===== config.mk =====
export PLATFORM = ihp-sg13g2
export DESIGN_NAME = de_arbiter
export DESIGN_NICKNAME = d
export VERILOG_FILES = /design/src/rtl/de_pkg.sv /design/src/rtl/rr_pick.sv /design/src/rtl/de_arbiter.sv
export SDC_FILE = /design/constraint.sdc
export NUM_CORES = 1
export LEC_CHECK = 0
export BUFFER_PORTS_ARGS = -buffer_cell sg13g2_buf_2
export CORE_MARGIN = 25
export CORE_UTILIZATION = 50
export DETAILED_ROUTE_END_ITERATION = 8
export GPL_ROUTABILITY_DRIVEN = 1
export PLACE_DENSITY = 0.95
export SYNTH_ARGS = -nofsm -noshare
export SYNTH_HDL_FRONTEND = slang
export SYNTH_HIERARCHICAL = 1
export SYNTH_SLANG_ARGS = --single-unit

===== constraint.sdc =====
create_clock -name clk -period 2 [get_ports clk]
set_clock_uncertainty 0.1 [all_clocks]
set_input_delay 0.2 -clock clk [delete_from_list [all_inputs] [get_ports clk]]
set_output_delay 0.2 -clock clk [all_outputs]
set_load 0.02 [all_outputs]

===== src/rtl/de_pkg.sv =====
// Shared widths and state encoding for the drawing-engine memory arbiter.
package de_pkg;

  localparam int DE_ADDR_W  = 18;
  localparam int DE_NBYTE_W = 4;
  localparam int DE_DATA_W  = 32;

  typedef enum logic [1:0] {
    IDLE  = 2'd0,
    ISSUE = 2'd1,
    RESP  = 2'd2
  } state_t;

endpackage


===== src/rtl/rr_pick.sv =====
// Round-robin pick: first set req bit at or above ptr, wrapping modulo N.
module rr_pick #(
  parameter int N = 4
) (
  input  logic [N-1:0] req,
  input  logic [2:0]   ptr,
  output logic [2:0]   winner,
  output logic         valid
);

  logic [N-1:0] sh;

  // Walk offsets high to low so the smallest offset from ptr wins last.
  always_comb begin
    winner = '0;
    valid  = 1'b0;
    sh     = '0;
    for (int i = N - 1; i >= 0; i--) begin
      sh = req >> ((int'(ptr) + i) % N);
      if (sh[0]) begin
        winner = 3'((int'(ptr) + i) % N);
        valid  = 1'b1;
      end
    end
  end

endmodule


===== src/rtl/de_arbiter.sv =====
// Arbitrates NREQ drawing engines onto one framebuffer port,
// one transaction at a time, round-robin.
module de_arbiter
  import de_pkg::*;
#(
  parameter int NREQ = 4
) (
  input  logic                       clk,
  input  logic                       rst_n,
  input  logic [NREQ-1:0]            de_req,
  output logic [NREQ-1:0]            de_ack,
  input  logic [NREQ*DE_ADDR_W-1:0]  de_addr,
  input  logic [NREQ*DE_NBYTE_W-1:0] de_nbyte,
  input  logic [NREQ-1:0]            de_rnw,
  input  logic [NREQ*DE_DATA_W-1:0]  de_w_data,
  output logic [DE_DATA_W-1:0]       de_r_data,
  output logic                       mem_req,
  input  logic                       mem_ack,
  output logic [DE_ADDR_W-1:0]       mem_addr,
  output logic [DE_NBYTE_W-1:0]      mem_nbyte,
  output logic                       mem_rnw,
  output logic [DE_DATA_W-1:0]       mem_w_data,
  input  logic [DE_DATA_W-1:0]       mem_r_data,
  output logic [2:0]                 grant_id,
  output logic                       busy
);

  state_t     state, state_nx;
  logic [2:0] rr_ptr;
  logic [2:0] win;
  logic       win_vld;
  logic [NREQ-1:0] rnw_sh;

  localparam logic [NREQ-1:0] ONE = NREQ'(1);

  rr_pick #(.N(NREQ)) u_pick (
    .req    (de_req),
    .ptr    (rr_ptr),
    .winner (win),
    .valid  (win_vld)
  );

  always_ff @(posedge clk or negedge rst_n) begin
    if (!rst_n) state <= IDLE;
    else        state <= state_nx;
  end

  always_comb begin
    state_nx = state;
    unique case (state)
      IDLE:    if (win_vld) state_nx = ISSUE;
      ISSUE:   if (mem_ack) state_nx = RESP;
      RESP:    state_nx = IDLE;
      default: state_nx = IDLE;
    endcase
  end

  always_comb begin
    mem_req = (state == ISSUE);
    busy    = (state != IDLE);
    de_ack  = (state == RESP) ? (ONE << grant_id) : '0;
  end

  assign rnw_sh = de_rnw >> win;

  // Request fields are latched once at grant; later engine changes are ignored.
  always_ff @(posedge clk or negedge rst_n) begin
    if (!rst_n) begin
      rr_ptr     <= '0;
      grant_id   <= '0;
      mem_addr   <= '0;
      mem_nbyte  <= '0;
      mem_rnw    <= 1'b1;
      mem_w_data <= '0;
      de_r_data  <= '0;
    end else begin
      if (state == IDLE && win_vld) begin
        grant_id   <= win;
        rr_ptr     <= (win == 3'(NREQ - 1)) ? 3'd0 : win + 3'd1;
        mem_addr   <= DE_ADDR_W'(de_addr >> (int'(win) * DE_ADDR_W));
        mem_nbyte  <= DE_NBYTE_W'(de_nbyte >> (int'(win) * DE_NBYTE_W));
        mem_rnw    <= rnw_sh[0];
        mem_w_data <= DE_DATA_W'(de_w_data >> (int'(win) * DE_DATA_W));
      end
      if (state == ISSUE && mem_ack)
        de_r_data <= mem_r_data;
    end
  end

endmodule


* Word level (Yosys, flattened, before mapping)
Cells that the tools add are included.
** Operators by class
- Multiply operators :: 1
- Bitwise gates (word level) :: 3
- Shifts and indexed selects :: 9
- Eq/ne operators :: 5
- Add/subtract/negate cells :: 4
- Multiplexer cells :: 13
- Order comparisons :: 0
- Div/mod/pow operators :: 0
- Reductions and logical operators :: 8
** Operators with widths (number)
- $shr A128 B8 Y32 :: 1
- $shr A4 B32 Y1 :: 3
- $shr A72 B8 Y18 :: 1
- $shr A16 B5 Y4 :: 1
- $mux W3 :: 4
- $mul A3 B4 Y7 const B :: 1
- $mux W2 :: 3
- $reduce_or A2 Y1 :: 3
- $add A2 B1 Y2 const B :: 2
- $add A2 B2 Y2 const B :: 2
- $mux W1 :: 4
- $mux W4 :: 1
- $pmux W2 S2 :: 1
- $shl A1 B3 Y4 const A :: 1
- $shr A4 B2 Y1 :: 1
- $shr A4 B3 Y1 :: 1
- $and A1 B1 Y1 const A :: 3
- $eq A3 B2 Y1 const B :: 1
- $eq A2 B1 Y1 const B :: 1
- $eq A2 B2 Y1 const B :: 1
- $logic_and A1 B1 Y1 :: 2
- $logic_not A2 Y1 :: 1
- $ne A2 B1 Y1 const B :: 1
- $ne A2 B2 Y1 const B :: 1
- 2 further kinds :: 2
** Word-level totals
- Logic and storage cells :: 51
- Register bits after elaboration :: 94
- Output and inout port bits :: 96
- Bits in writable memories :: 0
- Bits in latches :: 0
- Memories kept :: 0
- Memory bits (read-only) :: 0

* Logic depth before layout (Yosys ltp)
Gate-level depths: netlist (run 1).
- Depth in word-level cells :: 10
- Depth in mapped cells :: 9

* By module
The synthesis (run 1) kept the hierarchy.
** Modules (own cells, without submodules)
- de_arbiter :: area each 9634.4 µm², instances 1, seq. area each 4653.9 µm², cells each 417
- rr_pick :: area each 148.8 µm², instances 1, seq. area each 0.0 µm², cells each 15

* Least setup slack after synthesis (run 1)
No wires, ideal clock.
- Path type :: reg2reg
- Start :: register rr_ptr[1]
- End :: register mem_w_data[12]
- Slack :: 0.662 ns
- Setup time :: 0.123 ns
- Period minus slack after synthesis :: 1.338 ns
- Data required time :: 1.777 ns
- Cell stages (with the launch flop) :: 10
- Path buffers :: 3
- Arrival time :: 1.115 ns
- Cells stage by stage :: dfrbpq_1 > nand2b_1 > a21oi_1 > a221oi_1 > buf_8 > buf_16 > buf_8 > mux4_1 > nand2_1 > o21ai_1
** Between the ends
- Cells in the longest elaborated chain, start to end :: 9
- Elaborated cells on any way between the ends :: 23
** Ends and longest elaborated chain
- start, declared :: line de_arbiter.sv:29 : logic [2:0] rr_ptr;
- start signal, assigned :: line de_arbiter.sv:79 : rr_ptr <= (win == 3'(NREQ - 1)) ? 3'd0 : win + 3'd1;
- $add A2 B2 Y2 :: line rr_pick.sv:19 : sh = req >> ((int'(ptr) + i) % N);
- $reduce_or A2 Y1 (no source line)
- $and A1 B1 Y1 (no source line)
- $shr A4 B32 Y1 :: line rr_pick.sv:19
- $mux W3 (3 in a row) :: line rr_pick.sv:20 : if (sh[0]) begin
- $mux W3 (*) :: line rr_pick.sv:20
- net win[0] :: line de_arbiter.sv:30 : logic [2:0] win;
- $shr A128 B8 Y32 (*) :: line de_arbiter.sv:83 : mem_w_data <= DE_DATA_W'(de_w_data >> (int'(win) * DE_DATA_W));
- end signal, assigned :: line de_arbiter.sv:83
- end, declared :: line de_arbiter.sv:22 : output logic [DE_DATA_W-1:0] mem_w_data,
The timed path passes the listed nets; every way through them passes the cells marked *.
A chain may end at the register's enable or synchronous reset.

* Worst setup path after layout (run 1)
- Start :: register rr_ptr[1]
- End :: register mem_nbyte[2]
** Between the ends
- Cells in the longest elaborated chain, start to end :: 9
- Elaborated cells on any way between the ends :: 23
** Ends and longest elaborated chain
- $add A2 B2 Y2 :: line rr_pick.sv:19
- $reduce_or A2 Y1 (no source line)
- $and A1 B1 Y1 (no source line)
- $shr A4 B32 Y1 :: line rr_pick.sv:19
- $mux W3 (3 in a row) :: line rr_pick.sv:20
- $mux W3 (*) :: line rr_pick.sv:20
- net win[0] :: line de_arbiter.sv:30
- $shr A16 B5 Y4 (*) :: line de_arbiter.sv:81 : mem_nbyte <= DE_NBYTE_W'(de_nbyte >> (int'(win) * DE_NBYTE_W));
- end signal, assigned :: line de_arbiter.sv:81
- end, declared :: line de_arbiter.sv:20 : output logic [DE_NBYTE_W-1:0] mem_nbyte,
Marked as above.

==> results of run 1 <==
## flip-flops by register name, indices dropped and copies added (netlist names)
name / cells
mem_rnw: 1
rr_ptr: 2
mem_addr: 18
mem_w_data: 32
grant_id: 3
mem_nbyte: 4
de_r_data: 32
state: 2
## stage by stage
step | util, % | cell area [sq um] | total power [W] | hold slack (ps) | instances
2_1_floorplan | - | 9710 | 0.00701 | 181 | 429
3_3_place_gp | 68.1 | 12900 | 0.00820 | 179 | 817
3_5_place_dp | 68.1 | 12900 | 0.00837 | 183 | 817
4_1_cts | 74.0 | 14000 | 0.0102 | 3.08 | 858
5_1_grt | 74.0 | 14000 | 0.0106 | 1.99 | 858
6_report | 74.0 | 14000 | 0.0102 | 21.3 | 858
## what timing repair did
item | CTS | global route
setup buffers | 0 | 0
hold buffers | 22 | 0
endpoints found under the hold margin | 22 | 0
## power breakdown
part	internal, W	total, W	switching [W]
clock	0.00120	0.00175	0.000555
sequential	0.00386	0.00424	0.000377
combinational	0.00205	0.00425	0.00220
total	0.00711	0.0102	0.00313
## cell type report
class	count	area, sq um	share of cell area (%)
clock buffers	17	749	5.36
clock inverters	2	10.9	0.0779
inverters	8	45.4	0.325
multi-input cells	282	4410	31.5
flip-flops and latches	94	4600	33.0
tie cells	1	7.26	0.0519
repair buffers	454	4150	29.7
## how the worst min path moves through the flow
stage | end | slack [ps] | cells after the start
floorplan | state[0] | 180 | 1
global placement | mem_w_data[29] | 180 | 2
detailed placement | mem_w_data[0] | 180 | 2
CTS | de_r_data[28] | 3 | 2
global route | de_r_data[3] | 2 | 2
finish | de_r_data[3] | 20 | 2
## metal layers
metal | part of all wire (%) | wire length, um
Metal2 | 51 | 18500
Metal3 | 43 | 15600
Metal4 | 5.3 | 1920
Metal5 | 0.0055 | 2
==> results.txt, run 1 <==
The flow ran to the end, but the final reports show violations. The final reports fail on max-fanout violations. The layout-stage area growth over the synthesis result came out at 43.9%. The relative slew slack is 85.7%. The final worst slack is between 150 and 200 ps.

Setup repair after global routing left no endpoint under its margin. The number of cell instances on the worst register-to-register path came out at 8. The worst slack at placement is between 90 and 100 ps. The number of maximum-capacitance constraint violations is 0. During tapcell insertion the tool placed 0 well taps. The proportion of layout cells with a drive suffix above 1 is 44.2%.

In this run the worst setup path begins at rr_ptr[1]. The path category of the worst min-delay check is in -> reg. STA classifies the critical path startpoint as a flip-flop. The leakage power came out at 449 nW. The net count of the finished layout is 1117. By startpoint and endpoint, the worst setup path is classified as reg -> reg. Of the available clock period, the critical path in the final layout requires roughly 91%.

Setup violations remaining at the end of the flow were counted as 0. The initial antenna violation count is 0. The worst voltage drop across the vdd grid is around 5.5 mV. The routing usage on Metal4 came out at 0.962%. Leaving out fill and tap cells, the most frequent cell in the layout is sg13g2_buf_2. The DRC violation total after the first TritonRoute iteration is between 400 and 500. The endpoint required time on the critical path came out at around 2000 ps. The number of diodes came out at 0. In this run the clock root is driven by a sg13g2_buf_8. The startpoint identified for the worst register-to-register timing path is rr_ptr[1]. The Metal3 routing resource usage after global routing is 19.6%.

The first-pass iteration count of the detailed router came out at 5. The placed wire-length estimate after detailed placement is 29100 um. The peak clock frequency supported by timing came out at 0.550 GHz. The die outline height is 189 um. The summed negative setup slack over all endpoints is 0 ps. Using the TritonRoute via totals, the vias-per-cell ratio works out to 6.40. The fill cell instance count of the final layout is roughly 720. The endpoint of the most critical register-to-register path is mem_nbyte[2]. In this run the number of cells on the critical path is 8. The slowest stage of the critical path is the sg13g2_buf_1 cell. The number of rows created at floorplan is 36.

The biggest fanout along the worst timing path came out at 8. The number of buffers and inverters on the critical path came out at 2. The areal power density over the cells came out at 733 nW/um^2.

The post-cts gate resize count is 0. The total number of clock tree sinks came out at 94. The die footprint came out at 35800 sq um.

Data on the critical path arrives at its endpoint at 1880 ps. The critical path goes through nand2b_1 -> a21oi_1 -> a221oi_1 -> buf_2 -> buf_1 -> mux4_1 -> nand2_1 -> o21ai_1. The die is 189 um wide. Wires add up to 36100 um. The number of max-fanout violations in the final report was 1.

The total clock buffers created by CTS came out at 17. In this run the number of H-tree levels came out at 4. The Metal2 track demand over resource in global routing is about 33%. The number of buffers added on ports is 354. The maximum clock insertion buffer count came out at 2.

TritonCTS built the clock tree. In the layout the commonest cells are sg13g2_buf_2, sg13g2_o21ai_1, sg13g2_dfrbpq_1. The pin count of the biggest net entering global routing came out at 55. The gate count after technology mapping is between 400 and 500.

For the pin with the worst max-slew slack, the measured transition is 359 ps. The area of the core region came out at 18900 sq um. The initial standard-cell utilization of the core is about half. Synthesis produced a netlist with a net count of 688. The final global-route overflow total came out at 0. The kind of cell with the highest combined delay along the critical path is buffers and inverters.

The mapped cell area is 9710 sq um. The sort of element at the end of the critical path is a flip-flop. The residual antenna-violating net count after detailed routing came out at 0. The count of final hold-check violations came out at 0. After detailed routing, the number of remaining DRC violations is 0.

The clock-pin slew on the worst setup and hold paths is 30 ps. The layer with the highest usage after global routing is Metal2. The routed design could run at a clock period as short as 1820 ps. The critical hold path startpoint is mem_r_data[3].

The global placer's final weighted congestion is 0.644. The average wire length per cell after detail routing came out at roughly 42 um. The worst-case register-to-register setup slack is 180 ps. The number of warnings printed during yosys synthesis is 4. The global-route wire length before repair is 50000 um.

The number of primary I/O pins came out at 355. Following the worst setup path forward leads to its endpoint at mem_nbyte[2]. The max-slew violation count is 0. Across every metal layer, demand over resource in global routing totals 13.1%. The largest stage delay on the critical path is 310 ps. The via count of the first global-routing pass came to about 5700.

The synthesized area per cell came out at between 20 and 25 sq um. Detailed routing inserted a total of 5495 vias. The clock network latency to the later pin of the worst-skew pair is slightly below 300 ps.
(Power assumes the default switching activity.)
==> inputs of run 2 (changes only) <==
--- a/config.mk
+++ b/config.mk
@@ -7,10 +7,11 @@
 export LEC_CHECK = 0
 export BUFFER_PORTS_ARGS = -buffer_cell sg13g2_buf_2
 export CORE_MARGIN = 25
-export CORE_UTILIZATION = 50
+export CORE_UTILIZATION = 39
 export DETAILED_ROUTE_END_ITERATION = 8
 export GPL_ROUTABILITY_DRIVEN = 1
-export PLACE_DENSITY = 0.95
+export PLACE_DENSITY = 0.79
+export REMOVE_ABC_BUFFERS = 1
 export SYNTH_ARGS = -nofsm -noshare
 export SYNTH_HDL_FRONTEND = slang
 export SYNTH_HIERARCHICAL = 1
==> results.txt, run 2 (same netlist as run 1, synthesis figures left out) <==
Once layout is complete, the cells apart from fillers number about 860. The library cell used most frequently in the layout, excluding fill and tap cells, is sg13g2_buf_2. The number of diodes came out at 0. The final layout contains 1115 nets. The number of design rule violations left after detail routing came out at 0.

Leaving out fill and tap cells, the most frequent cells in the layout are sg13g2_buf_2, sg13g2_o21ai_1, sg13g2_dfrbpq_1. The final global-route overflow total came out at 0. Setup repair after global routing left no endpoint under its margin. On the critical path, the stage with the largest delay is an instance of sg13g2_or2_1.

The leakage power came out at 770 nW. The number of buffers and inverters on the critical path is 3. The path category of the worst min-delay check is in -> reg. The clock period minus worst slack is 1620 ps. The proportion of layout cells with a drive suffix above 1 came out at 45.1%. The clock-pin slew on the worst setup and hold paths is about 30 ps. The checks that failed: max-fanout violations. By instance count, the cell type seen most on the critical path is sg13g2_buf_1.

During placement, the flow inserted port buffers numbering 354. The via count of the first global-routing pass came out at ~5500. The cell sitting at the root of the clock tree is a sg13g2_buf_8. The clock network latency to the later pin of the worst-skew pair is 290 ps. The CTS tree is done.

The peak clock frequency supported by timing is between 0.6 and 0.7 GHz. The cell family contributing the most delay on the critical path is buffers and inverters. The critical path data arrival time came out at 1320 ps.

Setup violations remaining at the end of the flow were counted as 0. Entering global routing, the biggest net connects 55 pins. The endpoint required time on the critical path came out at between 1500 and 2000 ps. The post-route fraction of the period consumed by the critical path is ~81%. The first TritonRoute pass finished after 4 iterations.

The max-slew violation count is 0. The worst voltage drop across the vdd grid came out at 8.37 mV. The number of primary I/O pins came out at 355. The number of max-fanout violations in the final report came out at 1. The worst setup path is launched from a flip-flop.

The worst setup path is captured at an output port. The count of final hold-check violations was 0. Setup total negative slack on the finished layout was measured at 0 ps. The maximum clock insertion buffer count came out at 2. For this run, the slowest stage of the critical path takes between 200 and 300 ps. The minimum hold slack came out at 11.1 ps.

The biggest fanout along the worst timing path is 8. The DRC violation total after the first TritonRoute iteration came out at 237. The run finished, with violations left. The layout-stage area growth over the synthesis result is 44.3%. The residual antenna-violating net count after detailed routing is 0. The total clock buffers created by CTS came out at 17. At the pin with the least slew margin, the transition time is about 260 ps. The initial standard-cell utilization of the core came out at 39.9%. For this floorplan the total number of well-tap instances is 0.

The critical path is of the reg -> out type. The relative slew slack is 89.8%. Walking the worst path, the cells encountered are or2_1 -> buf_1 -> buf_1 -> buf_2. The H-tree depth reported by CTS came out at 4.

The chip width is 208 um. The total number of clock tree sinks is 94. Summed over all nets, the half-perimeter wirelength after detailed placement is 26800 um. The global placer's final weighted congestion is between 0.6 and 0.7. The die footprint is 43200 sq um. The region available for standard cell placement spans 24300 sq um.

The via count came out at 5033. The number of maximum-capacitance constraint violations came out at 0. The core utilization of the finished layout came out at 57.6%.

In the final layout, the registers with the most flip-flops are de_r_data: 32 flops, mem_w_data: 32 flops, mem_addr: 18 flops. The placed cell count came out at 811. The initial antenna violation count came to 0. The global-route wire length before repair is 45600 um.

In this run the vertical extent of the chip is 208 um. The total wirelength of the detailed-routed design is 32600 um. In this run the core area contains 41 standard-cell rows. Summing internal, switching and leakage power gives approximately 0.01 W. In this run the power density over the cells is 722 nW/um^2. Global routing used slightly below 10% of the available tracks. The average vias per placed instance came out at 5.88.

The average wire length per cell after detail routing came out at 38.1 um.
## run 2: changes by cell type in the layout (fill, tap and decap cells not counted), sizes merged
cell	delta
buf	-6
dlygate4sd3	+4
## run 2: worst register-to-register path, delay by kind of cell (launching register included)
kind	cells	stage delay [ps]
compound gates	3	240
buf+inv	2	450
flops	1	260
mux	1	270
simple gates	2	160
## run 2: area by class of cell
class | instances | area (sq um)
tie | 1 | 7.26
clock buffer | 17 | 749
multi-input combinational | 282 | 4410
timing repair buffer | 452 | 4180
inverter | 8 | 45.4
fill | 1239 | 10300
clock inverter | 2 | 10.9
sequential | 94 | 4600
## run 2: worst paths after layout
| kind | depth (start not counted) | startpoint | end | slack (ps) |
|---|---|---|---|---|
| max reg2reg | 8 | rr_ptr[1] | mem_addr[13] | 400 |
| max | 4 | state[0] | busy | 380 |
| min in group asynchronous | 1 | rst_n | de_r_data[10] | 50 |
| max in group asynchronous | 3 | rst_n | mem_w_data[29] | 1210 |
| min | 2 | mem_r_data[27] | de_r_data[27] | 10 |
| min reg2reg | 2 | mem_addr[12] | mem_addr[12] | 190 |
## run 2: power breakdown
group          switching [W]  total, W  internal [W]
logic                0.00208   0.00413       0.00205
registers           0.000344   0.00420       0.00386
clock network       0.000573   0.00177       0.00120
total                0.00300    0.0101       0.00711
## run 2: metrics by stage
step | setup slack, ps | area [sq um]
after floorplan | -4570 | 9060
after global placement | 401 | 12800
after detailed placement | 352 | 12800
after CTS | 325 | 14000
after global routing | 215 | 14000
final | 376 | 14000
## run 2: repair_timing
item,CTS,global route
resized for setup,0,0
hold buffers,26,0
setup buffers,0,0
endpoints found under the hold margin,26,0
## run 2: per-layer routing
layer	up-vias	track usage [%]	wire length, um	share of wire [%]
Metal1	2582	-	-	-
Metal4	2	0.0931	267	0.82
Metal3	63	16.6	15700	48
Metal5	-	0	7	0.021
Metal2	2386	23.1	16600	51
==> inputs of run 3 (changes only) <==
--- a/config.mk
+++ b/config.mk
@@ -10,7 +10,7 @@
 export CORE_UTILIZATION = 39
 export DETAILED_ROUTE_END_ITERATION = 8
 export GPL_ROUTABILITY_DRIVEN = 1
-export PLACE_DENSITY = 0.79
+export PLACE_DENSITY = 0.82
 export REMOVE_ABC_BUFFERS = 1
 export SYNTH_ARGS = -nofsm -noshare
 export SYNTH_HDL_FRONTEND = slang
==> constraint.sdc (replaced) <==
create_clock -name clk -period 1.4 [get_ports clk]
set_clock_uncertainty 0.1 [all_clocks]
set_input_delay 0.14 -clock clk [delete_from_list [all_inputs] [get_ports clk]]
set_output_delay 0.14 -clock clk [all_outputs]
set_load 0.02 [all_outputs]
==> results.txt, run 3 (same netlist as run 1, synthesis figures left out) <==
The via count came out at 5206. After clock tree synthesis, the clock-pin slew on the worst setup and hold paths is 30 ps. The average vias per placed instance is 5.86.

The global placer's final weighted congestion came out at 0.636. The proportion of layout cells with a drive suffix above 1 is 49.1%. The worst voltage drop across the vdd grid came out at roughly 11 mV.

The die is 208 um tall. Traced cell by cell, the critical path runs through nand2b_1 -> a21oi_2 -> a221oi_1 -> buf_2 -> buf_16 -> buf_16 -> buf_8 -> mux4_1 -> nand2_2 -> o21ai_1. The initial standard-cell utilization of the core came out at 39.9%. The initial antenna violation count came out at 0.

In this design, the stage delay of the slowest critical-path cell is 230 ps. The final reports fail on max-fanout violations, negative setup slack. The flow ran to the end, but the final reports show violations. The final worst slack came out at -1.32 ps. The detailed router finished its first iteration with 356 violations. The number of max-fanout violations in the final report came out at 1.

The net count of the finished layout is 1147. The residual antenna-violating net count after detailed routing is 0. The via count of the first global-routing pass is 5524. The tap cell instance count is 0. The areal power density over the cells came out at approximately 1000 nW/um^2. The first global-routing pass estimated 46400 um of wire. The number of primary I/O pins came out at 355. For the worst setup path, the data required time is 1470 ps. The start of the worst register-to-register path is rr_ptr[1].

The CTS tree is done. The average wire length per cell after detail routing is approximately 38 um. The completed layout was analyzed and its total power is approximately 0.015 W. The biggest fanout along the worst timing path came out at 7.

The leakage power came out at 742 nW. The fill cell instance count of the final layout came out at around 1100. Counting I/O delays and the setup requirement, the final critical path takes 1400 ps.

The floorplan step defined a core boundary enclosing approximately 24000 sq um. The worst-case register-to-register setup slack is -1 ps. The H-tree depth reported by CTS came out at 4. The number of placed instances, taps included, is 828. The relative slew slack is just over 90%.

The first-pass iteration count of the detailed router came out at 4. The total wirelength of the detailed-routed design came out at 33600 um. The root buffer cell chosen for the clock tree is sg13g2_buf_8. The pin count of the biggest net entering global routing came out at 55. The final global-route overflow total came out at 0. The post-route fraction of the period consumed by the critical path came out at 100%. The count of final hold-check violations is 0. The number of rows created at floorplan came out at 41. Summing all flip-flop and latch instances after layout gives 4610 sq um.

The largest registers in the layout are de_r_data: 32 flops, mem_w_data: 32 flops, mem_addr: 18 flops. The transition at the pin with the smallest max-transition slack came out at 236 ps. The max-slew violation count came to 0.

The number of diodes is 0. STA classifies the critical path startpoint as a flip-flop. The chip width came out at 208 um. The die footprint came out at 43200 sq um. The path category of the worst min-delay check is in -> async. The total clock buffers created by CTS is 17. The number of buffers added on ports is 354. The master of the slowest instance on the critical path is sg13g2_mux4_1. The number of design rule violations left after detail routing came out at 0. The critical path data arrival time is 1470 ps. From synthesis to final layout, the design area changed by 54.4%. The total setup violations reported at the end of the flow came out at 1. The number of standard cells in the layout, taps in and fillers out came out at 888. The setup path with the least slack is of type reg -> reg. The number of cell instances on the worst register-to-register path is 10. The worst setup path is captured at a flip-flop. In the layout the commonest cells are sg13g2_buf_2, sg13g2_o21ai_1, sg13g2_dfrbpq_1. The clock passes through at most 2 buffers. The peak clock frequency supported by timing came out at 0.714 GHz. At the later pin of the worst-skew pair, clock insertion delay measures 290 ps. The most frequent standard cell in the layout excluding fill and tap cells is sg13g2_buf_2. The area used by multi-input combinational logic is 4460 sq um.

Setup repair after global routing could not meet its margin everywhere. Detailed placement ended at an HPWL of 27500 um. The total number of clock tree sinks is 94. The endpoint of the most critical register-to-register path is mem_addr[16]. The global-route usage over all layers came out at 9.96%.

In this design, the largest share of critical-path delay is due to buffers and inverters. Together, buffers and inverters on the worst path number 4. The most used cell along the critical path is sg13g2_buf_16.

Across the run, the number of max-cap violations was 0.
## run 3: changes by cell type in the layout (fill, tap and decap cells not counted), sizes merged
cell,previous run,this run
buf,443,468
dlygate4sd3,26,33
## run 3: how the worst max path moves through the flow
stage	end	start	cells past startpoint
floorplan	mem_addr[0]	rr_ptr[1]	6
CTS	mem_addr[5]	rr_ptr[0]	8
detailed placement	mem_addr[2]	rr_ptr[1]	8
global route	mem_addr[3]	rr_ptr[1]	10
global placement	mem_addr[2]	de_req[3]	9
finish	mem_addr[16]	rr_ptr[1]	10
## run 3: final cells by class
| cell class | count | area share, % |
|---|---|---|
| Clock buffer | 17 | 5.00 |
| Multi-Input combinational cell | 282 | 29.7 |
| Inverter | 8 | 0.303 |
| Timing Repair Buffer | 484 | 34.1 |
| Tie cell | 1 | 0.0484 |
| Clock inverter | 2 | 0.0726 |
| Sequential cell | 94 | 30.8 |
## run 3: timing repair
action / in CTS / in global routing
setup buffers: 2 / 6
pin swaps: 1 / 11
endpoints found under the setup margin: 44 / 56
cloned: 0 / 0
hold buffers: 33 / 0
gates resized for setup: 8 / 32
endpoints found under the hold margin: 33 / 0
## run 3: metal layers
layer   share of wire [%]  up-vias  routed length (um)  global-route usage, %
Metal5              0.048        -                  16                      0
Metal4                1.2        6                 396                      0
Metal3                 46       91               15400                   16.3
Metal2                 53     2452               17800                   24.4
Metal1                  -     2657                   -                      -
## run 3: per-stage QoR
step / setup TNS, ps / setup slack (ps) / hold WS, ps / instance area [sq um] / utilization (%)
final: -1.32 / -1.32 / 28.2 / 15000 / 61.6
after CTS: 0 / 1.78 / 24.3 / 14700 / 60.4
after global routing: -1310 / -59.7 / 17.6 / 15000 / 61.6
after global placement: -136 / -21.5 / 179 / 13300 / 54.8
after floorplan: -312360 / -5170 / 121 / 9060 / -
after detailed placement: -1040 / -67.8 / 185 / 13300 / 54.8
## run 3: worst register-to-register path, delay by kind of cell, from the launching register on
| kind | cells | stage delay [ps] |
|---|---|---|
| buf+inv | 4 | 400 |
| compound gates | 3 | 210 |
| mux | 1 | 230 |
| flops | 1 | 210 |
| simple gates | 2 | 140 |
## run 3: power by group
part | total (W) | internal (W) | switching [W]
combinational | 0.00676 | 0.00361 | 0.00316
sequential | 0.00601 | 0.00552 | 0.000489
clock | 0.00251 | 0.00171 | 0.000800
